### src/rtl/word_enumerator_pkg.sv
// Package word_enum_pkg: shared definitions for the word enumerator.
// Contents:
//   state_t     - FSM state encoding (IDLE, ARST, SHIFT, CHECK, DONE)
//   CEX_COUNT_W - width of the optional counterexample counter
//   len_width() - number of bits needed to hold a length 0..max_len
package word_enum_pkg;

  typedef enum logic [2:0] {
    ST_IDLE  = 3'd0,
    ST_ARST  = 3'd1,
    ST_SHIFT = 3'd2,
    ST_CHECK = 3'd3,
    ST_DONE  = 3'd4
  } state_t;

  localparam int CEX_COUNT_W = 16;

  // Bits needed to represent every length from 0 to max_len inclusive.
  function automatic int len_width(input int max_len);
    return $clog2(max_len + 1);
  endfunction

endpackage

### src/rtl/word_enumerator_if.sv
// Interface word_enumerator_if: bundles the run-control, result and
// automata-drive signals of the word enumerator.
// Optional macro: CEX_COUNT_EN adds the 16-bit cex_count result.
// Signals:
//   start                 - begin a run
//   busy, done            - run status
//   mismatch              - some word was judged differently
//   cex_word, cex_len     - first distinguishing word and its length
//   sym_out, auto_reset   - drive to both automata
//   out1, out2            - accept outputs of the two automata
//   cex_count             - (CEX_COUNT_EN) number of distinguishing words
// Modports: master = enumerator side, slave = environment side.
interface word_enumerator_if
  import word_enum_pkg::*;
#(
  parameter int MAX_LEN = 8
);
  localparam int LEN_W = len_width(MAX_LEN);

  logic               start;
  logic               busy;
  logic               done;
  logic               mismatch;
  logic [MAX_LEN-1:0] cex_word;
  logic [LEN_W-1:0]   cex_len;
  logic               sym_out;
  logic               auto_reset;
  logic               out1;
  logic               out2;
`ifdef CEX_COUNT_EN
  logic [CEX_COUNT_W-1:0] cex_count;

  modport master (
    input  start, out1, out2,
    output busy, done, mismatch, cex_word, cex_len, sym_out, auto_reset,
           cex_count
  );
  modport slave (
    output start, out1, out2,
    input  busy, done, mismatch, cex_word, cex_len, sym_out, auto_reset,
           cex_count
  );
`else
  modport master (
    input  start, out1, out2,
    output busy, done, mismatch, cex_word, cex_len, sym_out, auto_reset
  );
  modport slave (
    output start, out1, out2,
    input  busy, done, mismatch, cex_word, cex_len, sym_out, auto_reset
  );
`endif

endinterface

### src/rtl/word_enumerator_counter.sv
// Module word_counter: holds the current word length L, word value W and
// the symbol index within the word, and steps them through the order
// L=0..MAX_LEN, W=0..2^L-1.
// Ports:
//   clk, reset  - clock, asynchronous active-high reset
//   clear       - restart enumeration at L=0, W=0
//   step        - advance the symbol index (one SHIFT cycle consumed)
//   advance     - move to the next word (index back to 0)
//   len, word   - current L and W
//   last_sym    - index is on the final symbol of the word
//   last_word   - W is the last value for this length
//   last_len    - L has reached MAX_LEN
//   next_sym    - symbol that will be on the line in the coming cycle
module word_counter
  import word_enum_pkg::*;
#(
  parameter int MAX_LEN = 8,
  parameter int LEN_W   = len_width(MAX_LEN)
) (
  input  logic               clk,
  input  logic               reset,
  input  logic               clear,
  input  logic               step,
  input  logic               advance,
  output logic [LEN_W-1:0]   len,
  output logic [MAX_LEN-1:0] word,
  output logic               last_sym,
  output logic               last_word,
  output logic               last_len,
  output logic               next_sym
);

  logic [LEN_W-1:0]   len_r;
  logic [MAX_LEN-1:0] word_r;
  logic [LEN_W-1:0]   idx_r;
  logic [LEN_W-1:0]   idx_nxt_s;
  logic [MAX_LEN-1:0] len_mask_s;

  // Next-index select, symbol lookup and the mask of bits below L.
  always_comb begin
    idx_nxt_s  = step ? (idx_r + LEN_W'(1'b1)) : idx_r;
    next_sym   = 1'b0;
    len_mask_s = '0;
    for (int i = 0; i < MAX_LEN; i++) begin
      next_sym      = (idx_nxt_s == LEN_W'(i)) ? word_r[i] : next_sym;
      len_mask_s[i] = (LEN_W'(i) < len_r);
    end
  end

  // W is the last value for length L when every bit below L is set
  // (trivially true for L=0, where the only word is empty).
  assign last_word = &(word_r | ~len_mask_s);
  assign last_len  = (len_r == LEN_W'(MAX_LEN));
  assign last_sym  = ((idx_r + LEN_W'(1'b1)) == len_r);
  assign len       = len_r;
  assign word      = word_r;

  // Length / word / index registers with wrap from the last W into L+1.
  always_ff @(posedge clk or posedge reset) begin
    if (reset) begin
      len_r  <= '0;
      word_r <= '0;
      idx_r  <= '0;
    end else if (clear) begin
      len_r  <= '0;
      word_r <= '0;
      idx_r  <= '0;
    end else if (advance) begin
      idx_r <= '0;
      if (last_word) begin
        len_r  <= len_r + LEN_W'(1'b1);
        word_r <= '0;
      end else begin
        word_r <= word_r + MAX_LEN'(1'b1);
      end
    end else if (step) begin
      idx_r <= idx_nxt_s;
    end
  end

endmodule

### src/rtl/word_enumerator.sv
// Module word_enumerator: feeds every word over {0,1} of length 0..MAX_LEN
// (shortest first, then by value, LSB-first) to two automata in lockstep
// and reports the first word on which their accept outputs differ.
// Each word: one ARST cycle (automata reset), L SHIFT cycles (symbols),
// one CHECK cycle (compare out1/out2).
// Optional macro: CEX_COUNT_EN - run continues after a mismatch and the
// number of distinguishing words is reported on cex_count (saturating).
// Ports:
//   clk    - clock
//   reset  - asynchronous active-high reset
//   bus    - word_enumerator_if.master (start, status, result, automata
//            drive sym_out/auto_reset, automata outputs out1/out2)
module word_enumerator
  import word_enum_pkg::*;
#(
  parameter int MAX_LEN = 8
) (
  input  logic              clk,
  input  logic              reset,
  word_enumerator_if.master bus
);

  localparam int LEN_W = len_width(MAX_LEN);

  state_t             state_r;
  state_t             state_next_s;
  logic               cnt_clear_s;
  logic               cnt_step_s;
  logic               cnt_advance_s;
  logic               capture_s;
  logic               mism_s;
  logic [LEN_W-1:0]   len_s;
  logic [MAX_LEN-1:0] word_s;
  logic               last_sym_s;
  logic               last_word_s;
  logic               last_len_s;
  logic               next_sym_s;

  logic               auto_reset_r;
  logic               sym_out_r;
  logic               busy_r;
  logic               done_r;
  logic               mismatch_r;
  logic [MAX_LEN-1:0] cex_word_r;
  logic [LEN_W-1:0]   cex_len_r;
`ifdef CEX_COUNT_EN
  logic                   count_s;
  logic [CEX_COUNT_W-1:0] cex_count_r;
`endif

  word_counter #(
    .MAX_LEN (MAX_LEN),
    .LEN_W   (LEN_W)
  ) u_counter (
    .clk       (clk),
    .reset     (reset),
    .clear     (cnt_clear_s),
    .step      (cnt_step_s),
    .advance   (cnt_advance_s),
    .len       (len_s),
    .word      (word_s),
    .last_sym  (last_sym_s),
    .last_word (last_word_s),
    .last_len  (last_len_s),
    .next_sym  (next_sym_s)
  );

  assign mism_s = bus.out1 ^ bus.out2;

  // FSM state register.
  always_ff @(posedge clk or posedge reset) begin
    if (reset) begin
      state_r <= ST_IDLE;
    end else begin
      state_r <= state_next_s;
    end
  end

  // Next-state and counter control.
  always_comb begin
    state_next_s  = state_r;
    cnt_clear_s   = 1'b0;
    cnt_step_s    = 1'b0;
    cnt_advance_s = 1'b0;
    capture_s     = 1'b0;
`ifdef CEX_COUNT_EN
    count_s       = 1'b0;
`endif
    case (state_r)
      ST_IDLE, ST_DONE: begin
        if (bus.start) begin
          cnt_clear_s  = 1'b1;
          state_next_s = ST_ARST;
        end else begin
          state_next_s = state_r;
        end
      end
      ST_ARST: begin
        state_next_s = (len_s != '0) ? ST_SHIFT : ST_CHECK;
      end
      ST_SHIFT: begin
        cnt_step_s   = 1'b1;
        state_next_s = last_sym_s ? ST_CHECK : ST_SHIFT;
      end
      ST_CHECK: begin
`ifdef CEX_COUNT_EN
        // Keep going after a mismatch; only the first one is captured.
        count_s   = mism_s;
        capture_s = mism_s & ~mismatch_r;
        if (last_word_s && last_len_s) begin
          state_next_s = ST_DONE;
        end else begin
          cnt_advance_s = 1'b1;
          state_next_s  = ST_ARST;
        end
`else
        if (mism_s) begin
          capture_s    = 1'b1;
          state_next_s = ST_DONE;
        end else if (last_word_s && last_len_s) begin
          state_next_s = ST_DONE;
        end else begin
          cnt_advance_s = 1'b1;
          state_next_s  = ST_ARST;
        end
`endif
      end
      default: begin
        state_next_s = ST_IDLE;
      end
    endcase
  end

  // Outputs are registered from the next state so they line up with the
  // state they describe; results are cleared on start and set on capture.
  always_ff @(posedge clk or posedge reset) begin
    if (reset) begin
      auto_reset_r <= 1'b1;
      sym_out_r    <= 1'b0;
      busy_r       <= 1'b0;
      done_r       <= 1'b0;
      mismatch_r   <= 1'b0;
      cex_word_r   <= '0;
      cex_len_r    <= '0;
    end else begin
      auto_reset_r <= (state_next_s == ST_IDLE) || (state_next_s == ST_ARST) ||
                      (state_next_s == ST_DONE);
      sym_out_r    <= (state_next_s == ST_SHIFT) ? next_sym_s : 1'b0;
      busy_r       <= (state_next_s == ST_ARST) || (state_next_s == ST_SHIFT) ||
                      (state_next_s == ST_CHECK);
      done_r       <= (state_next_s == ST_DONE);
      if (cnt_clear_s) begin
        mismatch_r <= 1'b0;
        cex_word_r <= '0;
        cex_len_r  <= '0;
      end else if (capture_s) begin
        mismatch_r <= 1'b1;
        cex_word_r <= word_s;
        cex_len_r  <= len_s;
      end
    end
  end

`ifdef CEX_COUNT_EN
  // Saturating count of distinguishing words.
  always_ff @(posedge clk or posedge reset) begin
    if (reset) begin
      cex_count_r <= '0;
    end else if (cnt_clear_s) begin
      cex_count_r <= '0;
    end else if (count_s && (cex_count_r != {CEX_COUNT_W{1'b1}})) begin
      cex_count_r <= cex_count_r + CEX_COUNT_W'(1'b1);
    end
  end

  assign bus.cex_count = cex_count_r;
`endif

  assign bus.auto_reset = auto_reset_r;
  assign bus.sym_out    = sym_out_r;
  assign bus.busy       = busy_r;
  assign bus.done       = done_r;
  assign bus.mismatch   = mismatch_r;
  assign bus.cex_word   = cex_word_r;
  assign bus.cex_len    = cex_len_r;

endmodule

### src/flat_wrapper.sv
// flat-port wrapper written by rule: the top's interface ports become plain ports
module word_enumerator_flat import word_enum_pkg::*;
#(
  parameter int MAX_LEN = 8
)
  (clk, reset, bus_start, bus_out1, bus_out2, bus_busy, bus_done, bus_mismatch, bus_cex_word, bus_cex_len, bus_sym_out, bus_auto_reset);
  word_enumerator_if #(.MAX_LEN(MAX_LEN)) bus_i ();
  input  logic clk;
  input  logic reset;
  input wire logic [$bits(bus_i.start)-1:0] bus_start;
  input wire logic [$bits(bus_i.out1)-1:0] bus_out1;
  input wire logic [$bits(bus_i.out2)-1:0] bus_out2;
  output wire logic [$bits(bus_i.busy)-1:0] bus_busy;
  output wire logic [$bits(bus_i.done)-1:0] bus_done;
  output wire logic [$bits(bus_i.mismatch)-1:0] bus_mismatch;
  output wire logic [$bits(bus_i.cex_word)-1:0] bus_cex_word;
  output wire logic [$bits(bus_i.cex_len)-1:0] bus_cex_len;
  output wire logic [$bits(bus_i.sym_out)-1:0] bus_sym_out;
  output wire logic [$bits(bus_i.auto_reset)-1:0] bus_auto_reset;
  assign bus_i.start = bus_start;
  assign bus_i.out1 = bus_out1;
  assign bus_i.out2 = bus_out2;
  assign bus_busy = bus_i.busy;
  assign bus_done = bus_i.done;
  assign bus_mismatch = bus_i.mismatch;
  assign bus_cex_word = bus_i.cex_word;
  assign bus_cex_len = bus_i.cex_len;
  assign bus_sym_out = bus_i.sym_out;
  assign bus_auto_reset = bus_i.auto_reset;
  word_enumerator #(.MAX_LEN(MAX_LEN)) u_core (.clk(clk), .reset(reset), .bus(bus_i));
endmodule
### config.mk
export PLATFORM = ihp-sg13g2
export DESIGN_NAME = word_enumerator_flat
export DESIGN_NICKNAME = d
export VERILOG_FILES = /design/src/rtl/word_enumerator_pkg.sv /design/src/rtl/word_enumerator_if.sv /design/src/rtl/word_enumerator_counter.sv /design/src/rtl/word_enumerator.sv /design/src/flat_wrapper.sv
export SDC_FILE = /design/constraint.sdc
export NUM_CORES = 1
export LEC_CHECK = 0
export BUFFER_PORTS_ARGS = -buffer_cell sg13g2_buf_2
export CAP_MARGIN = 20
export CORE_ASPECT_RATIO = 1.1
export CORE_MARGIN = 18
export CORE_UTILIZATION = 45
export DETAILED_ROUTE_END_ITERATION = 7
export PLACE_DENSITY = 0.72
export SLEW_MARGIN = 20
export SYNTH_ARGS = -nofsm -noshare
export SYNTH_HDL_FRONTEND = slang
export SYNTH_SLANG_ARGS = --single-unit
### constraint.sdc
create_clock -name clk -period 1.54 [get_ports clk]
set_input_delay 0.077 -clock clk [delete_from_list [all_inputs] [get_ports clk]]
set_output_delay 0.077 -clock clk [all_outputs]
set_load 0.01 [all_outputs]
**After elaboration in Yosys (flattened, before gate mapping)**

Index checks and enable logic that the tools add are counted.

- Register bits: 36
- Input port bits: 5
- Output and inout port bits: 17

- Add/sub/neg operators: 3
- Magnitude comparators: 8
- Equality and inequality tests: 17
- Mux-type cells: 39
- Bitwise gates (word level): 3
- Reductions and logical operators: 16

Operators by type and width:

| operator | count |
|---|---|
| $mux W8 | 5 |
| $mux W4 | 9 |
| $mux W1 | 21 |
| $eq A4 B3 Y1 const B | 4 |
| $lt A3 B4 Y1 const A | 4 |
| $eq A3 B2 Y1 const B | 4 |
| $pmux W3 S4 | 1 |
| $mux W3 | 3 |
| $add A4 B1 Y4 const B | 2 |
| $add A8 B1 Y8 const B | 1 |
| $eq A4 B2 Y1 const B | 2 |
| $lt A1 B4 Y1 const A | 2 |
| $lt A2 B4 Y1 const A | 2 |
| $not A8 Y8 | 1 |
| $or A8 B8 Y8 | 1 |
| $reduce_and A8 Y1 | 1 |
| $eq A3 B1 Y1 const B | 2 |
| $eq A3 B3 Y1 const B | 2 |
| $logic_not A3 Y1 | 2 |
| $reduce_bool A2 Y1 | 3 |
| $eq A4 B1 Y1 const B | 1 |
| $eq A4 B4 Y1 | 1 |
| $eq A4 B4 Y1 const B | 1 |
| $logic_not A4 Y1 | 1 |
| other kinds (7) | 10 |

**Longest topological paths before layout**

Gate-level depths: netlist of run 1.

- Depth after elaboration: 13
- Depth in mapped cells: 7

**Cells and area by module**

From an unflattened synthesis of run 1, not the netlist that was laid out.

- Cells, all modules: 241
- Area, all modules: 3821.1 sq um

Modules (own cells, without submodules):

| module | instances | cells each | area each (sq um) | seq. area each (sq um) |
|---|---|---|---|---|
| word_counter | 1 | 145 | 2092.0 | 783.8 |
| word_enumerator | 1 | 96 | 1729.1 | 930.8 |

**Worst setup path before layout of run 1**

Ideal clock, no wire load.

- Kind: register to register
- Start point: reg u_core.u_counter.len_r[1] (netlist: u_core.u_counter.len[1])
- End point: reg u_core.u_counter.word_r[6] (netlist: u_core.u_counter.word[6])
- Setup time: 131 ps
- Arrival time: 1148 ps
- Required time: 1409 ps
- Path slack: 261 ps
- Stages on the path, launching flop included: 8
- Clock period less this slack: 1279 ps
- Cell sequence: dfrbpq_1 > buf_8 > or2_2 > a221oi_1 > nand4_1 > a21oi_2 > or3_2 > a21oi_2

- Word-level cells in the longest chain between the ends: 9
- Elaborated cells on any way between the ends: 20

Ends and longest elaborated chain:

| element | line | text |
|---|---|---|
| start: declaration | word_enumerator_counter.sv:33 | `logic [LEN_W-1:0] len_r;` |
| start signal: assignment | word_enumerator_counter.sv:71 | `len_r <= len_r + LEN_W'(1'b1);` |
| $lt A1 B4 Y1, or another cell as far along | word_enumerator_counter.sv:46 | `len_mask_s[i] = (LEN_W'(i) < len_r);` |
| $not A8 Y8 | word_enumerator_counter.sv:52 | `assign last_word = &(word_r \| ~len_mask_s);` |
| $or A8 B8 Y8 | word_enumerator_counter.sv:52 |  |
| $reduce_and A8 Y1 | word_enumerator_counter.sv:52 |  |
| $logic_and A1 B1 Y1 | word_enumerator.sv:120 | `end else if (last_word_s && last_len_s) begin` |
| $mux W1 | word_enumerator.sv:120 |  |
| $mux W1 | word_enumerator.sv:117 | `if (mism_s) begin` |
| $mux W1 | word_enumerator.sv:89 | `case (state_r)` |
| $reduce_bool A2 Y1 (no line) | - |  |
| end signal: assignment | word_enumerator_counter.sv:74 | `word_r <= word_r + MAX_LEN'(1'b1);` |
| end: declaration | word_enumerator_counter.sv:34 | `logic [MAX_LEN-1:0] word_r;` |

Parallel ways exist; a longest one is shown, timed or not. The select of a mux whose other input is x is not followed.
A chain may end at the register's enable or synchronous reset.

**Final worst setup path of run 1**

- Start point: reg u_core.u_counter.len_r[1] (netlist: u_core.u_counter.len[1])
- End point: reg u_core.u_counter.len_r[0] (netlist: u_core.u_counter.len[0])

- Word-level cells in the longest chain between the ends: 10
- Elaborated cells on any way between the ends: 19

Ends and longest elaborated chain:

| element | line |
|---|---|
| $lt A1 B4 Y1, or another cell as far along | word_enumerator_counter.sv:46 |
| $not A8 Y8 | word_enumerator_counter.sv:52 |
| $or A8 B8 Y8 | word_enumerator_counter.sv:52 |
| $reduce_and A8 Y1 | word_enumerator_counter.sv:52 |
| $logic_and A1 B1 Y1 | word_enumerator.sv:120 |
| $mux W1 | word_enumerator.sv:120 |
| $mux W1 | word_enumerator.sv:117 |
| $mux W1 | word_enumerator.sv:89 |
| $reduce_bool A2 Y1 (no line) | - |
| $reduce_and A2 Y1 (no line) (*) | - |

Every way passes the cells marked *; elsewhere a longest branch is shown, timed or not.

==> impl_results.html, run 1 <==
<table>
<tr><th>Metric</th><th>Value</th></tr>
<tr><th colspan="2">Synthesis</th></tr>
<tr><td>Most numerous cell types in the synthesized netlist</td><td>38 x nand2_1, 35 x dfrbpq_1, 28 x o21ai_1</td></tr>
<tr><td>Proportion of netlist area held by the largest area contributor</td><td>0.478</td></tr>
<tr><td>Yosys synthesis warning count</td><td>1</td></tr>
<tr><td>Sequential-to-total area share from yosys stat</td><td>0.478</td></tr>
<tr><td>Number of distinct library cells after synthesis</td><td>33</td></tr>
<tr><td>Cell Area, Synth</td><td>0.00359 mm^2</td></tr>
<tr><td>Synth Flop Type</td><td>dfrbpq_1</td></tr>
<tr><td>Number of instances in the synthesized netlist</td><td>232</td></tr>
<tr><td>Number of synthesized register bits</td><td>35</td></tr>
<tr><td>Synthesized netlist net count</td><td>237</td></tr>
<tr><td>Cell types with the largest area share after synthesis</td><td>dfrbpq_1 48%, nand2_1 7.7%, o21ai_1 7.1%</td></tr>
<tr><td>Post-synthesis area per instance</td><td>15.5 um^2</td></tr>
<tr><td>Library cell occupying the most area in the post-synthesis netlist</td><td>dfrbpq_1</td></tr>
<tr><td>Cell with the most instances after synthesis</td><td>nand2_1</td></tr>
<tr><th colspan="2">Place</th></tr>
<tr><td>Weighted congestion reported at the end of routability-driven placement</td><td>0.477</td></tr>
<tr><td>Placed wire-length estimate after detailed placement</td><td>4.97 mm</td></tr>
<tr><td>Port buffer count</td><td>21</td></tr>
<tr><td>Area after DPL</td><td>0.00386 mm^2</td></tr>
<tr><th colspan="2">Die</th></tr>
<tr><td>Area enclosed by the die boundary</td><td>0.0157 mm^2</td></tr>
<tr><td>Die Wd</td><td>121 um</td></tr>
<tr><td>Die H</td><td>130 um</td></tr>
<tr><td>Effective utilization at floorplan</td><td>0.468</td></tr>
<tr><td>Tap cell count</td><td>0</td></tr>
<tr><td>Number of cell rows</td><td>24</td></tr>
<tr><td>Standard cell core area</td><td>0.00766 mm^2</td></tr>
<tr><td># IOs</td><td>22</td></tr>
<tr><th colspan="2">Status</th></tr>
<tr><td>Result of the run</td><td>finished clean</td></tr>
<tr><th colspan="2">STA</th></tr>
<tr><td>Clock period minus worst slack</td><td>1.41 ns</td></tr>
<tr><td>Slew Limit Fails</td><td>0</td></tr>
<tr><td>Number of endpoints failing setup at the final stage</td><td>0</td></tr>
<tr><td>RSZ-0062 raised after global routing</td><td>false</td></tr>
<tr><td>Sum of negative setup slack</td><td>0 ns</td></tr>
<tr><td>Max Clock Skew</td><td>0.00700 ns</td></tr>
<tr><td>Hold Vio Cnt, Final</td><td>0</td></tr>
<tr><td>Remaining max-slew budget at the tightest pin</td><td>0.871</td></tr>
<tr><td>Final Cycle Share</td><td>0.916</td></tr>
<tr><td>Pins over their fanout limit</td><td>0</td></tr>
<tr><td>Worst-margin pin slew</td><td>0.324 ns</td></tr>
<tr><td>Maximum frequency from static timing analysis</td><td>0.709 GHz</td></tr>
<tr><th colspan="2">Worst setup path</th></tr>
<tr><td>Worst Setup Start Kind</td><td>flip-flop</td></tr>
<tr><td>Biggest fanout along the worst timing path</td><td>7</td></tr>
<tr><td>Reg2reg setup slack</td><td>0.13 ns</td></tr>
<tr><td>Worst endpoint required time</td><td>1.63 ns</td></tr>
<tr><td>End of the worst register-to-register path</td><td>u_core.u_counter.len[0]$_DFFE_PP0P_</td></tr>
<tr><td>Launching element of the worst setup path</td><td>u_core.u_counter.len[1]$_DFFE_PP0P_</td></tr>
<tr><td>Worst Setup End Kind</td><td>flip-flop</td></tr>
<tr><td>Type of the setup path with the least slack</td><td>reg2reg</td></tr>
<tr><td>Number of cell instances on the worst register-to-register path</td><td>6</td></tr>
<tr><td>Startpoint of the worst register-to-register path</td><td>u_core.u_counter.len[1]$_DFFE_PP0P_</td></tr>
<tr><td>CP Data Arrival Time</td><td>1.50 ns</td></tr>
<tr><td>Worst setup path endpoint</td><td>u_core.u_counter.len[0]$_DFFE_PP0P_</td></tr>
<tr><th colspan="2">Route</th></tr>
<tr><td>Detailed-router iteration count before antenna repair</td><td>4</td></tr>
<tr><td>Overall routed net length</td><td>6.66 mm</td></tr>
<tr><td>Via Count</td><td>1786</td></tr>
<tr><td>Number of nets still failing antenna checks after routing</td><td>0</td></tr>
<tr><td>DRC Markers</td><td>0</td></tr>
<tr><td>Number of vias per cell after detailed routing</td><td>6.33</td></tr>
<tr><td>1st-iter DRT viols</td><td>111</td></tr>
<tr><td>Wire length per cell</td><td>23.6 um</td></tr>
<tr><th colspan="2">Cells and area</th></tr>
<tr><td>Number of antenna diodes</td><td>0</td></tr>
<tr><td>Fraction of layout cells with a size suffix above 1</td><td>0.149</td></tr>
<tr><td>P&amp;R area growth vs syn</td><td>12.3%</td></tr>
<tr><td>Non-Filler Cell Area, Final</td><td>0.00403 mm^2</td></tr>
<tr><td>Fill cell instance count of the final layout</td><td>459</td></tr>
<tr><td>Net total in the final layout</td><td>284</td></tr>
<tr><th colspan="2">Power</th></tr>
<tr><td>Power per Cell Area</td><td>704 mW/mm^2</td></tr>
<tr><td>Static leakage</td><td>241 nW</td></tr>
<tr><td>Largest vdd supply drop</td><td>0.00415 V</td></tr>
<tr><th colspan="2">Clock network</th></tr>
<tr><td>H-tree levels</td><td>3</td></tr>
<tr><td>Clock root buffer</td><td>buf_4</td></tr>
<tr><td>Clock sinks</td><td>35</td></tr>
<tr><td>CTS max path bufs</td><td>2</td></tr>
<tr><td>CTS tree</td><td>done</td></tr>
<tr><td>TritonCTS Buffers</td><td>9</td></tr>
<tr><td>Insertion delay of the later-clocked pin in the worst-skew pair</td><td>0.23 ns</td></tr>
<tr><td>Reg clk slew, reported paths</td><td>0.04 ns</td></tr>
<tr><th colspan="2">Global routing</th></tr>
<tr><td>Wire length of the first global-routing pass</td><td>10.7 mm</td></tr>
<tr><td>Global-route usage over all layers</td><td>0.0607</td></tr>
<tr><td>Vias in the first global route</td><td>1778</td></tr>
<tr><td>Sum of overflow across all layers after global routing</td><td>0</td></tr>
<tr><td>Pin count of the biggest net entering global routing</td><td>9</td></tr>
<tr><td>Antenna violations before repair</td><td>0</td></tr>
<tr><th colspan="2">Run</th></tr>
<tr><td>Count of maximum capacitance violations</td><td>0</td></tr>
<tr><th colspan="2">Min path</th></tr>
<tr><td>Path class of the lowest-slack min-delay path</td><td>in2reg</td></tr>
</table>
[report_power, final]
part | switching, W | internal (W)
sequential | 0.0000981 | 0.00147
clock | 0.000224 | 0.000224
combinational | 0.000484 | 0.000339
total | 0.000806 | 0.00203
[area by class of cell]
cell class | count | area [um^2] | area share
Clock buffer | 9 | 131 | 0.0324
Clock inverter | 5 | 27.2 | 0.00675
Inverter | 14 | 76.2 | 0.0189
Multi-Input combinational cell | 172 | 1690 | 0.420
Sequential cell | 35 | 1710 | 0.425
Timing Repair Buffer | 47 | 388 | 0.0964
[kinds of logic (layout without fill, tap and decap cells)]
group	Yosys count	in the layout	share of synthesized area
flops	35	35	0.478
buf+inv	25	75	0.0501
compound gates	44	44	0.121
simple gates	112	112	0.276
mux	5	5	0.0309
xor+xnor	11	11	0.0445
[critical path, stage by stage (launching register included)]
cell and delay (ns):
dfrbpq_1 0.23, or2_2 0.18, a221oi_1 0.18, a21o_2 0.15
nand3_1 0.12, o21ai_1 0.30, o21ai_1 0.12
[flip-flops by register name (all words and copies together), names as in the netlist]
| name | flops |
|---|---|
| u_core.bus.cex_word | 8 |
| u_core.u_counter.word | 8 |
| u_core.bus.cex_len | 4 |
| u_core.u_counter.idx_r | 4 |
| u_core.u_counter.len | 4 |
| u_core.state_r | 2 |
| u_core.bus.auto_reset | 1 |
| u_core.bus.busy | 1 |
| u_core.bus.done | 1 |
| u_core.bus.mismatch | 1 |
| u_core.bus.sym_out | 1 |
[placed cells by master, fill, tap and decap left out, drive strengths merged]
| master | n |
|---|---|
| nor2 | 18 |
| nand4 | 6 |
| nand3b | 3 |
| xnor2 | 7 |
| or4 | 2 |
| nand3 | 8 |
| or2 | 3 |
| nor4 | 2 |
| nand2b | 11 |
| xor2 | 4 |
| a22oi | 4 |
| o21ai | 28 |
| and3 | 3 |
| nand2 | 40 |
| and2 | 5 |
| a221oi | 2 |
| mux2 | 4 |
| nor3 | 5 |
| a21oi | 9 |
| inv | 19 |
| a21o | 1 |
| buf | 56 |
| or3 | 2 |
| mux4 | 1 |
| nor2b | 4 |
| dfrbpq | 35 |
[per-stage QoR]
stage          setup WS, ns  utilization  total power [W]  hold slack (ns)  std cells
5_1_grt            0.000376        0.526          0.00302           0.0797        282
3_3_place_gp          0.164        0.503          0.00239            0.282        267
3_5_place_dp          0.112        0.503          0.00240            0.284        267
6_report              0.129        0.526          0.00284            0.108        282
2_1_floorplan         0.261            -          0.00216            0.244        232
4_1_cts              0.0741        0.524          0.00285           0.0900        281
[worst min path at each step]
stage	to	slack, ns	startpoint	depth (start not counted)
2_1_floorplan	u_core.bus.done$_DFF_PP0_	0.24	bus_start	3
3_3_place_gp	u_core.bus.cex_len[2]$_DFFE_PP0P_	0.28	u_core.bus.cex_len[2]$_DFFE_PP0P_	2
3_5_place_dp	u_core.bus.cex_len[0]$_DFFE_PP0P_	0.28	u_core.bus.cex_len[0]$_DFFE_PP0P_	2
4_1_cts	u_core.bus.done$_DFF_PP0_	0.09	bus_start	4
5_1_grt	u_core.bus.done$_DFF_PP0_	0.08	bus_start	4
6_report	u_core.bus.done$_DFF_PP0_	0.11	bus_start	4
[timing repair]
| action | CTS | global route |
|---|---|---|
| setup buffers | 0 | 1 |
| hold buffers | 0 | 0 |
| endpoints found under the setup margin | 0 | 7 |
| resized for setup | 0 | 0 |
[per-layer routing]
metal / share of wire / wire [um] / GRT usage
Metal2: 0.49 / 3290 / 0.157
Metal4: 0.081 / 538 / 0
Metal5: 0.0027 / 18 / 0
Metal3: 0.42 / 2810 / 0.0912
Note: power is estimated with default switching activity, not from simulation.
==> run 2: changes to the inputs <==
Settings changed: ABC_AREA set to 1.
==> run 2 against run 1 <==
- sequential cell count is the same
- highest routed layer is now Metal4
- global-route usage shrank 0.42 points
- sequential share of layout area grew 2.0 points
- largest power group unchanged
- critical path depth grew 6
==> impl_results.html, run 2 <==
<table>
<tr><th>Metric</th><th>Value</th></tr>
<tr><th colspan="2">Status</th></tr>
<tr><td>Result of the run</td><td>finished clean</td></tr>
<tr><th colspan="2">Worst setup path</th></tr>
<tr><td>Biggest fanout along the worst timing path</td><td>7 (unchanged)</td></tr>
<tr><td>Worst Setup Start Kind</td><td>flip-flop</td></tr>
<tr><td>Reg2reg setup slack</td><td>0.18 ns (+0.05 ns)</td></tr>
<tr><td>Launching element of the worst setup path</td><td>u_core.u_counter.len[0]$_DFFE_PP0P_</td></tr>
<tr><td>Worst setup path endpoint</td><td>u_core.u_counter.len[1]$_DFFE_PP0P_</td></tr>
<tr><td>CP Data Arrival Time</td><td>1.47 ns (-0.03 ns)</td></tr>
<tr><td>Worst endpoint required time</td><td>1.65 ns (+0.02 ns)</td></tr>
<tr><td>Number of cell instances on the worst register-to-register path</td><td>12 (+6)</td></tr>
<tr><td>Type of the setup path with the least slack</td><td>reg2reg</td></tr>
<tr><td>End of the worst register-to-register path</td><td>u_core.u_counter.len[1]$_DFFE_PP0P_</td></tr>
<tr><td>Startpoint of the worst register-to-register path</td><td>u_core.u_counter.len[0]$_DFFE_PP0P_</td></tr>
<tr><td>Worst Setup End Kind</td><td>flip-flop</td></tr>
<tr><th colspan="2">Route</th></tr>
<tr><td>1st-iter DRT viols</td><td>86 (-23%)</td></tr>
<tr><td>Overall routed net length</td><td>5.86 mm (-12%)</td></tr>
<tr><td>Number of vias per cell after detailed routing</td><td>5.81 (-8.3%)</td></tr>
<tr><td>DRC Markers</td><td>0 (unchanged)</td></tr>
<tr><td>Detailed-router iteration count before antenna repair</td><td>4 (unchanged)</td></tr>
<tr><td>Via Count</td><td>1627 (-8.9%)</td></tr>
<tr><td>Wire length per cell</td><td>20.9 um (-11%)</td></tr>
<tr><td>Number of nets still failing antenna checks after routing</td><td>0 (unchanged)</td></tr>
<tr><th colspan="2">Clock network</th></tr>
<tr><td>H-tree levels</td><td>3 (unchanged)</td></tr>
<tr><td>CTS max path bufs</td><td>2 (unchanged)</td></tr>
<tr><td>Cts-stage hold buffer count</td><td>0 (unchanged)</td></tr>
<tr><td>Clock root buffer</td><td>buf_4</td></tr>
<tr><td>Reg clk slew, reported paths</td><td>0.04 ns (about the same)</td></tr>
<tr><td>CTS tree</td><td>done</td></tr>
<tr><td>Insertion delay of the later-clocked pin in the worst-skew pair</td><td>0.23 ns (about the same)</td></tr>
<tr><td>TritonCTS Buffers</td><td>9 (unchanged)</td></tr>
<tr><td>Post-cts resize count</td><td>0 (unchanged)</td></tr>
<tr><td>Number of buffers inserted to repair setup after CTS</td><td>0 (unchanged)</td></tr>
<tr><td>Clock sinks</td><td>35 (unchanged)</td></tr>
<tr><th colspan="2">Synthesis</th></tr>
<tr><td>Post-synthesis compound-gate area fraction</td><td>0.0784 (-0.0425)</td></tr>
<tr><td>Largest family of logic cells by synthesized area</td><td>simple AND/OR/NAND/NOR gates</td></tr>
<tr><td>Yosys synthesis warning count</td><td>1 (unchanged)</td></tr>
<tr><td>Proportion of netlist area held by the largest area contributor</td><td>0.501 (+0.0225)</td></tr>
<tr><td>Number of distinct library cells after synthesis</td><td>24 (-27%)</td></tr>
<tr><td>Post-synthesis area per instance</td><td>14.8 um^2 (-4.5%)</td></tr>
<tr><td>Number of instances in the synthesized netlist</td><td>232 (unchanged)</td></tr>
<tr><td>Most numerous cell types in the synthesized netlist</td><td>38 x nand2_1, 35 x dfrbpq_1, 29 x nand3_1</td></tr>
<tr><td>Post-synthesis simple-gate area fraction</td><td>0.312 (+0.0363)</td></tr>
<tr><td>Synthesized netlist net count</td><td>237 (unchanged)</td></tr>
<tr><td>Cell Area, Synth</td><td>0.00343 mm^2 (-4.5%)</td></tr>
<tr><td>Post-synthesis mux area share</td><td>0 (-0.0309)</td></tr>
<tr><td>Number of synthesized register bits</td><td>35 (unchanged)</td></tr>
<tr><td>Cell types with the largest area share after synthesis</td><td>dfrbpq_1 50%, nand2_1 8.1%, nand3_1 7.7%</td></tr>
<tr><td>Sequential-to-total area share from yosys stat</td><td>0.501 (+0.0225)</td></tr>
<tr><td>Synth Flop Type</td><td>dfrbpq_1</td></tr>
<tr><td>Cell with the most instances after synthesis</td><td>nand2_1</td></tr>
<tr><td>Fraction of synthesized cell area in xor and xnor cells</td><td>0.0424 (-0.00214)</td></tr>
<tr><td>Library cell occupying the most area in the post-synthesis netlist</td><td>dfrbpq_1</td></tr>
<tr><th colspan="2">Global routing</th></tr>
<tr><td>Vias in the first global route</td><td>1509 (-15%)</td></tr>
<tr><td>Antenna violations before repair</td><td>0 (unchanged)</td></tr>
<tr><td>Sum of overflow across all layers after global routing</td><td>0 (unchanged)</td></tr>
<tr><td>Global-route usage over all layers</td><td>0.0564 (-0.00424)</td></tr>
<tr><td>Wire length of the first global-routing pass</td><td>9.21 mm (-14%)</td></tr>
<tr><td>Pin count of the biggest net entering global routing</td><td>9 (unchanged)</td></tr>
<tr><th colspan="2">Cells and area</th></tr>
<tr><td>Leading cell type in the layout, fill and taps excluded</td><td>nand2_1</td></tr>
<tr><td>Net total in the final layout</td><td>282 (-0.70%)</td></tr>
<tr><td>Non-Filler Cell Area, Final</td><td>0.00385 mm^2 (-4.5%)</td></tr>
<tr><td>Number of antenna diodes</td><td>0 (unchanged)</td></tr>
<tr><td>Commonest cells after routing, fill and taps aside</td><td>38 x nand2_1, 35 x dfrbpq_1, 30 x inv_1</td></tr>
<tr><td>Fraction of layout cells with a size suffix above 1</td><td>0.175 (+0.0261)</td></tr>
<tr><td>P&amp;R area growth vs syn</td><td>12.3% (about the same)</td></tr>
<tr><th colspan="2">STA</th></tr>
<tr><td>Maximum frequency from static timing analysis</td><td>0.733 GHz (+3.4%)</td></tr>
<tr><td>Max Clock Skew</td><td>0.00513 ns (-0.00188 ns)</td></tr>
<tr><td>Slew Limit Fails</td><td>0 (unchanged)</td></tr>
<tr><td>Clock period minus worst slack</td><td>1.36 ns (-0.0460 ns)</td></tr>
<tr><td>Pins over their fanout limit</td><td>0 (unchanged)</td></tr>
<tr><td>Final Cycle Share</td><td>0.886 (-0.0298)</td></tr>
<tr><td>Final setup margin</td><td>0.175 ns (+0.0460 ns)</td></tr>
<tr><td>Remaining max-slew budget at the tightest pin</td><td>0.853 (-0.0174)</td></tr>
<tr><td>RSZ-0062 raised after global routing</td><td>false</td></tr>
<tr><td>Number of endpoints failing setup at the final stage</td><td>0 (unchanged)</td></tr>
<tr><td>Sum of negative setup slack</td><td>0 ns (unchanged)</td></tr>
<tr><td>Hold Vio Cnt, Final</td><td>0 (unchanged)</td></tr>
<tr><td>Worst-margin pin slew</td><td>0.367 ns (+0.0437 ns)</td></tr>
<tr><th colspan="2">Power</th></tr>
<tr><td>Static leakage</td><td>224 nW (-6.9%)</td></tr>
<tr><td>Largest vdd supply drop</td><td>0.00531 V (+28%)</td></tr>
<tr><td>Final total power</td><td>0.00362 W (+28%)</td></tr>
<tr><td>Power per Cell Area</td><td>941 mW/mm^2 (+34%)</td></tr>
<tr><th colspan="2">Die</th></tr>
<tr><td>Standard cell core area</td><td>0.00718 mm^2 (-6.3%)</td></tr>
<tr><td>Tap cell count</td><td>0 (unchanged)</td></tr>
<tr><td>Effective utilization at floorplan</td><td>0.477 (+0.00921)</td></tr>
<tr><td>Number of cell rows</td><td>23 (-4.2%)</td></tr>
<tr><td>Die H</td><td>128 um (-1.6%)</td></tr>
<tr><td>Die Wd</td><td>119 um (-1.6%)</td></tr>
<tr><td># IOs</td><td>22 (unchanged)</td></tr>
<tr><td>Area enclosed by the die boundary</td><td>0.0152 mm^2 (-3.2%)</td></tr>
<tr><th colspan="2">Place</th></tr>
<tr><td>Worst slack at placement</td><td>0.191 ns (+0.0797 ns)</td></tr>
<tr><td>Port buffer count</td><td>21 (unchanged)</td></tr>
<tr><td>Placed wire-length estimate after detailed placement</td><td>4.70 mm (-5.4%)</td></tr>
<tr><td>Area after DPL</td><td>0.00369 mm^2 (-4.4%)</td></tr>
<tr><td>Weighted congestion reported at the end of routability-driven placement</td><td>0.474 (-0.63%)</td></tr>
<tr><th colspan="2">Run</th></tr>
<tr><td>Count of maximum capacitance violations</td><td>0 (unchanged)</td></tr>
<tr><th colspan="2">Min path</th></tr>
<tr><td>Path class of the lowest-slack min-delay path</td><td>in2reg</td></tr>
</table>
## run 2: changes by cell type after synthesis, sizes merged, moves of 4 or more
cell / before / now
nor2: 18 / 28
mux2: 4 / 0
nand2: 40 / 44
buf: 11 / 5
nor2b: 4 / 0
o21ai: 28 / 20
nand3: 8 / 29
inv: 14 / 29
nand2b: 11 / 4
a22oi: 4 / 0
## run 2: cell type report
type | instances | area [um^2]
multi-input combinational | 163 | 1480
clock inverter | 5 | 27.2
inverter | 29 | 169
sequential | 35 | 1710
clock buffer | 9 | 131
fill | 416 | 3330
timing repair buffer | 39 | 323
## run 2: layer usage
| metal | wire (um) | global-route usage |
|---|---|---|
| Metal2 | 3260 | 0.153 |
| Metal3 | 2420 | 0.0811 |
| Metal4 | 179 | 0.000947 |
| Metal5 | 0 | 0 |
## run 2: worst min-delay path by stage
| stage | cells past startpoint | end | startpoint |
|---|---|---|---|
| 2_1_floorplan | 3 | u_core.bus.done$_DFF_PP0_ | bus_start |
| 6_report | 4 | u_core.bus.done$_DFF_PP0_ | bus_start |
| 3_5_place_dp | 2 | u_core.bus.cex_word[0]$_DFFE_PP0P_ | u_core.bus.cex_word[0]$_DFFE_PP0P_ |
| 3_3_place_gp | 2 | u_core.bus.mismatch$_DFFE_PP0P_ | u_core.bus.mismatch$_DFFE_PP0P_ |
| 5_1_grt | 4 | u_core.bus.done$_DFF_PP0_ | bus_start |
| 4_1_cts | 4 | u_core.bus.done$_DFF_PP0_ | bus_start |
## run 2: critical path, stage by stage (launching register included)
cell      delay, ns
dfrbpq_1       0.26
nor2_2         0.12
nand2_2        0.07
nand2_1        0.06
nand2_2        0.07
a21oi_2        0.07
nand3_1        0.10
nand3_1        0.08
nand2_2        0.10
buf_1          0.15
nand2_2        0.07
nand2_1        0.06
nand2_1        0.03
## run 2: kinds of logic after synthesis
logic type,count (synthesis)
and+or+nand+nor,124
DFF,35
buffers and inverters,34
AOI/OAI and AO/OA,29
xor gates and xnor gates,10
## run 2: metrics by stage
step            util  instances  hold WS (ns)
6_report       0.536        280         0.105
5_1_grt        0.536        280         0.103
2_1_floorplan      -        232         0.227
3_3_place_gp   0.514        266         0.283
4_1_cts        0.536        280        0.0973
3_5_place_dp   0.514        266         0.285
## run 2: power breakdown
group	total (W)	switching [W]	internal, W
combinational	0.00133	0.000826	0.000505
sequential	0.00186	0.000167	0.00169
clock	0.000431	0.000207	0.000223
==> run 3: changes to the inputs <==
Settings changed: CTS_BUF_LIST set to sg13g2_buf_8, TNS_END_PERCENT set to 100.
==> run 3 against run 2 <==
- first-iteration DRC count shrank 9.3%
- total power grew 7.0%
- cell count is the same
- design area grew 2.1%
- via count shrank 1.4%
- register-to-register slack is essentially flat
- combinational power is essentially flat
- hold slack gained 0.061 ns
- sequential cell count is the same
- maximum frequency grew 0.73%
- global-route usage is essentially flat
==> impl_results.html, run 3 (synthesis results as in run 2) <==
<table>
<tr><th>Metric</th><th>Value</th></tr>
<tr><th colspan="2">Global routing</th></tr>
<tr><td>Pin count of the biggest net entering global routing</td><td>9 (unchanged)</td></tr>
<tr><td>Vias in the first global route</td><td>1506 (-0.20%)</td></tr>
<tr><td>Antenna violations before repair</td><td>0 (unchanged)</td></tr>
<tr><td>Global-route usage over all layers</td><td>0.0560 (-0.000476)</td></tr>
<tr><td>Sum of overflow across all layers after global routing</td><td>0 (unchanged)</td></tr>
<tr><td>Wire length of the first global-routing pass</td><td>9.20 mm (about the same)</td></tr>
<tr><th colspan="2">Min path</th></tr>
<tr><td>Path class of the lowest-slack min-delay path</td><td>in2reg</td></tr>
<tr><th colspan="2">Cells and area</th></tr>
<tr><td>Combined area of the multi-input logic cells</td><td>0.00148 mm^2 (unchanged)</td></tr>
<tr><td>P&amp;R area growth vs syn</td><td>14.7%</td></tr>
<tr><td>Fraction of layout cells with a size suffix above 1</td><td>0.175 (unchanged)</td></tr>
<tr><td>Leading cell type in the layout, fill and taps excluded</td><td>nand2_1</td></tr>
<tr><td>Non-Filler Cell Area, Final</td><td>0.00393 mm^2 (+2.1%)</td></tr>
<tr><td>Fill cell instance count of the final layout</td><td>413 (-0.72%)</td></tr>
<tr><td>Net total in the final layout</td><td>282 (unchanged)</td></tr>
<tr><td>Number of antenna diodes</td><td>0 (unchanged)</td></tr>
<tr><td>Sequential standard cell area</td><td>0.00171 mm^2 (unchanged)</td></tr>
<tr><td>Commonest cells after routing, fill and taps aside</td><td>38 x nand2_1, 35 x dfrbpq_1, 30 x inv_1</td></tr>
<tr><th colspan="2">STA</th></tr>
<tr><td>Max Clock Skew</td><td>0.00172 ns (-0.00341 ns)</td></tr>
<tr><td>Worst-margin pin slew</td><td>0.375 ns (+0.00709 ns)</td></tr>
<tr><td>Maximum frequency from static timing analysis</td><td>0.738 GHz (+0.73%)</td></tr>
<tr><td>Sum of negative setup slack</td><td>0 ns (unchanged)</td></tr>
<tr><td>Clock period minus worst slack</td><td>1.35 ns (-0.00985 ns)</td></tr>
<tr><td>Pins over their fanout limit</td><td>0 (unchanged)</td></tr>
<tr><td>Slew Limit Fails</td><td>0 (unchanged)</td></tr>
<tr><td>Remaining max-slew budget at the tightest pin</td><td>0.851 (-0.00283)</td></tr>
<tr><td>Number of endpoints failing setup at the final stage</td><td>0 (unchanged)</td></tr>
<tr><td>Final Cycle Share</td><td>0.880 (-0.00640)</td></tr>
<tr><td>Hold Vio Cnt, Final</td><td>0 (unchanged)</td></tr>
<tr><td>RSZ-0062 raised after global routing</td><td>false</td></tr>
<tr><th colspan="2">Worst setup path</th></tr>
<tr><td>Library cell appearing most often on the critical path</td><td>nand2_2</td></tr>
<tr><td>Worst Setup End Kind</td><td>flip-flop</td></tr>
<tr><td>Cell chain of the critical path</td><td>nor2_2, nand2_2, nand2_1, nand2_2, a21oi_2, nand3_1, nand3_1, nand2_2, buf_1, nand2_2, nand2_1, nand2_1</td></tr>
<tr><td>CP Data Arrival Time</td><td>1.40 ns (-0.07 ns)</td></tr>
<tr><td>Type of the setup path with the least slack</td><td>reg2reg</td></tr>
<tr><td>Biggest fanout along the worst timing path</td><td>7 (unchanged)</td></tr>
<tr><td>Family with the most delay on the worst path</td><td>simple AND/OR/NAND/NOR gates</td></tr>
<tr><td>Worst Setup Start Kind</td><td>flip-flop</td></tr>
<tr><td>Worst endpoint required time</td><td>1.59 ns (-0.06 ns)</td></tr>
<tr><td>Worst path slowest cell</td><td>dfrbpq_1</td></tr>
<tr><td>Count of buffer and inverter cells on the critical path</td><td>1 (unchanged)</td></tr>
<tr><td>Max incr delay on CP</td><td>0.25 ns (about the same)</td></tr>
<tr><th colspan="2">Power</th></tr>
<tr><td>Power per Cell Area</td><td>986 mW/mm^2 (+4.8%)</td></tr>
<tr><td>Largest vdd supply drop</td><td>0.00620 V (+17%)</td></tr>
<tr><td>Static leakage</td><td>221 nW (-1.2%)</td></tr>
<tr><td>Final total power</td><td>0.00387 W (+7.0%)</td></tr>
<tr><th colspan="2">Route</th></tr>
<tr><td>Via Count</td><td>1605 (-1.4%)</td></tr>
<tr><td>Overall routed net length</td><td>5.84 mm (-0.43%)</td></tr>
<tr><td>Number of nets still failing antenna checks after routing</td><td>0 (unchanged)</td></tr>
<tr><td>Number of vias per cell after detailed routing</td><td>5.73 (-1.4%)</td></tr>
<tr><td>Metal3 wire length</td><td>2.44 mm (+0.83%)</td></tr>
<tr><td>DRC Markers</td><td>0 (unchanged)</td></tr>
<tr><td>Wire length per cell</td><td>20.8 um (-0.43%)</td></tr>
<tr><td>1st-iter DRT viols</td><td>78 (-9.3%)</td></tr>
<tr><td>Metal4 Wirelength</td><td>123 um (-31%)</td></tr>
<tr><td>Metal2 wire length</td><td>3.26 mm (+0.21%)</td></tr>
<tr><td>Detailed-router iteration count before antenna repair</td><td>4 (unchanged)</td></tr>
<tr><th colspan="2">Clock network</th></tr>
<tr><td>Insertion delay of the later-clocked pin in the worst-skew pair</td><td>0.17 ns (-0.06 ns)</td></tr>
<tr><td>Number of buffers inserted to repair setup after CTS</td><td>0 (unchanged)</td></tr>
<tr><td>Cts-stage hold buffer count</td><td>0 (unchanged)</td></tr>
<tr><td>Post-cts resize count</td><td>0 (unchanged)</td></tr>
<tr><td>Clock root buffer</td><td>buf_8</td></tr>
<tr><td>TritonCTS Buffers</td><td>9 (unchanged)</td></tr>
<tr><td>Reg clk slew, reported paths</td><td>0.02 ns (-0.02 ns)</td></tr>
<tr><td>CTS max path bufs</td><td>2 (unchanged)</td></tr>
<tr><td>CTS tree</td><td>done</td></tr>
<tr><td>Clock sinks</td><td>35 (unchanged)</td></tr>
<tr><td>H-tree levels</td><td>3 (unchanged)</td></tr>
<tr><th colspan="2">Die</th></tr>
<tr><td>Tap cell count</td><td>0 (unchanged)</td></tr>
<tr><td># IOs</td><td>22 (unchanged)</td></tr>
<tr><td>Standard cell core area</td><td>0.00718 mm^2 (unchanged)</td></tr>
<tr><td>Effective utilization at floorplan</td><td>0.477 (unchanged)</td></tr>
<tr><td>Number of cell rows</td><td>23 (unchanged)</td></tr>
<tr><td>Die Wd</td><td>119 um (unchanged)</td></tr>
<tr><td>Area enclosed by the die boundary</td><td>0.0152 mm^2 (unchanged)</td></tr>
<tr><td>Die H</td><td>128 um (unchanged)</td></tr>
<tr><th colspan="2">Status</th></tr>
<tr><td>Result of the run</td><td>finished clean</td></tr>
<tr><th colspan="2">Place</th></tr>
<tr><td>Placed wire-length estimate after detailed placement</td><td>4.70 mm (unchanged)</td></tr>
<tr><td>Area after DPL</td><td>0.00369 mm^2 (unchanged)</td></tr>
<tr><td>Port buffer count</td><td>21 (unchanged)</td></tr>
<tr><td>Weighted congestion reported at the end of routability-driven placement</td><td>0.474 (unchanged)</td></tr>
<tr><th colspan="2">Run</th></tr>
<tr><td>Count of maximum capacitance violations</td><td>0 (unchanged)</td></tr>
</table>
[run 3: cell type report]
class,count,area share
multi-input cells,163,0.377
clock buffers,9,0.0540
flip-flops and latches,35,0.436
repair buffers,39,0.0822
inverters,29,0.0430
clock inverters,5,0.00693
[run 3: path summary, 6_finish.rpt]
check / start / endpoint / slack (ns) / depth (start not counted)
min in group asynchronous: reset / u_core.bus.cex_word[4]$_DFFE_PP0P_ / 0.24 / 2
setup reg to reg: u_core.u_counter.len[0]$_DFFE_PP0P_ / u_core.u_counter.len[0]$_DFFE_PP0P_ / 0.19 / 12
hold reg to reg: u_core.bus.cex_word[4]$_DFFE_PP0P_ / u_core.bus.cex_word[4]$_DFFE_PP0P_ / 0.29 / 2
max in group asynchronous: reset / u_core.u_counter.len[2]$_DFFE_PP0P_ / 0.91 / 4
hold / removal: bus_start / u_core.bus.done$_DFF_PP0_ / 0.17 / 4
setup / recovery: u_core.u_counter.len[0]$_DFFE_PP0P_ / u_core.u_counter.len[0]$_DFFE_PP0P_ / 0.19 / 12
[run 3: stage by stage]
step	utilization	cells	hold WS, ns	setup WS, ns
after global routing	0.547	280	0.172	0.0114
after floorplan	-	232	0.227	0.366
final	0.547	280	0.166	0.185
after CTS	0.547	280	0.154	0.181
after global placement	0.514	266	0.283	0.216
after detailed placement	0.514	266	0.285	0.191
[run 3: worst register-to-register path: stages (launching register included)]
cell	delay, ns
dfrbpq_1	0.25
nor2_2	0.12
nand2_2	0.07
nand2_1	0.06
nand2_2	0.07
a21oi_2	0.07
nand3_1	0.10
nand3_1	0.08
nand2_2	0.10
buf_1	0.16
nand2_2	0.07
nand2_1	0.05
nand2_1	0.03
[run 3: power by group]
part           total (W)  internal, W  switching (W)
Clock           0.000678     0.000438       0.000241
Sequential       0.00186      0.00170       0.000168
Combinational    0.00133     0.000505       0.000827
[run 3: layer usage]
metal / global-route usage / share of wire / vias to the layer above
Metal1: - / - / 877
Metal2: 0.150 / 0.56 / 695
Metal3: 0.0826 / 0.42 / 31
Metal4: 0 / 0.021 / 2
Metal5: 0 / 0.00069 / -
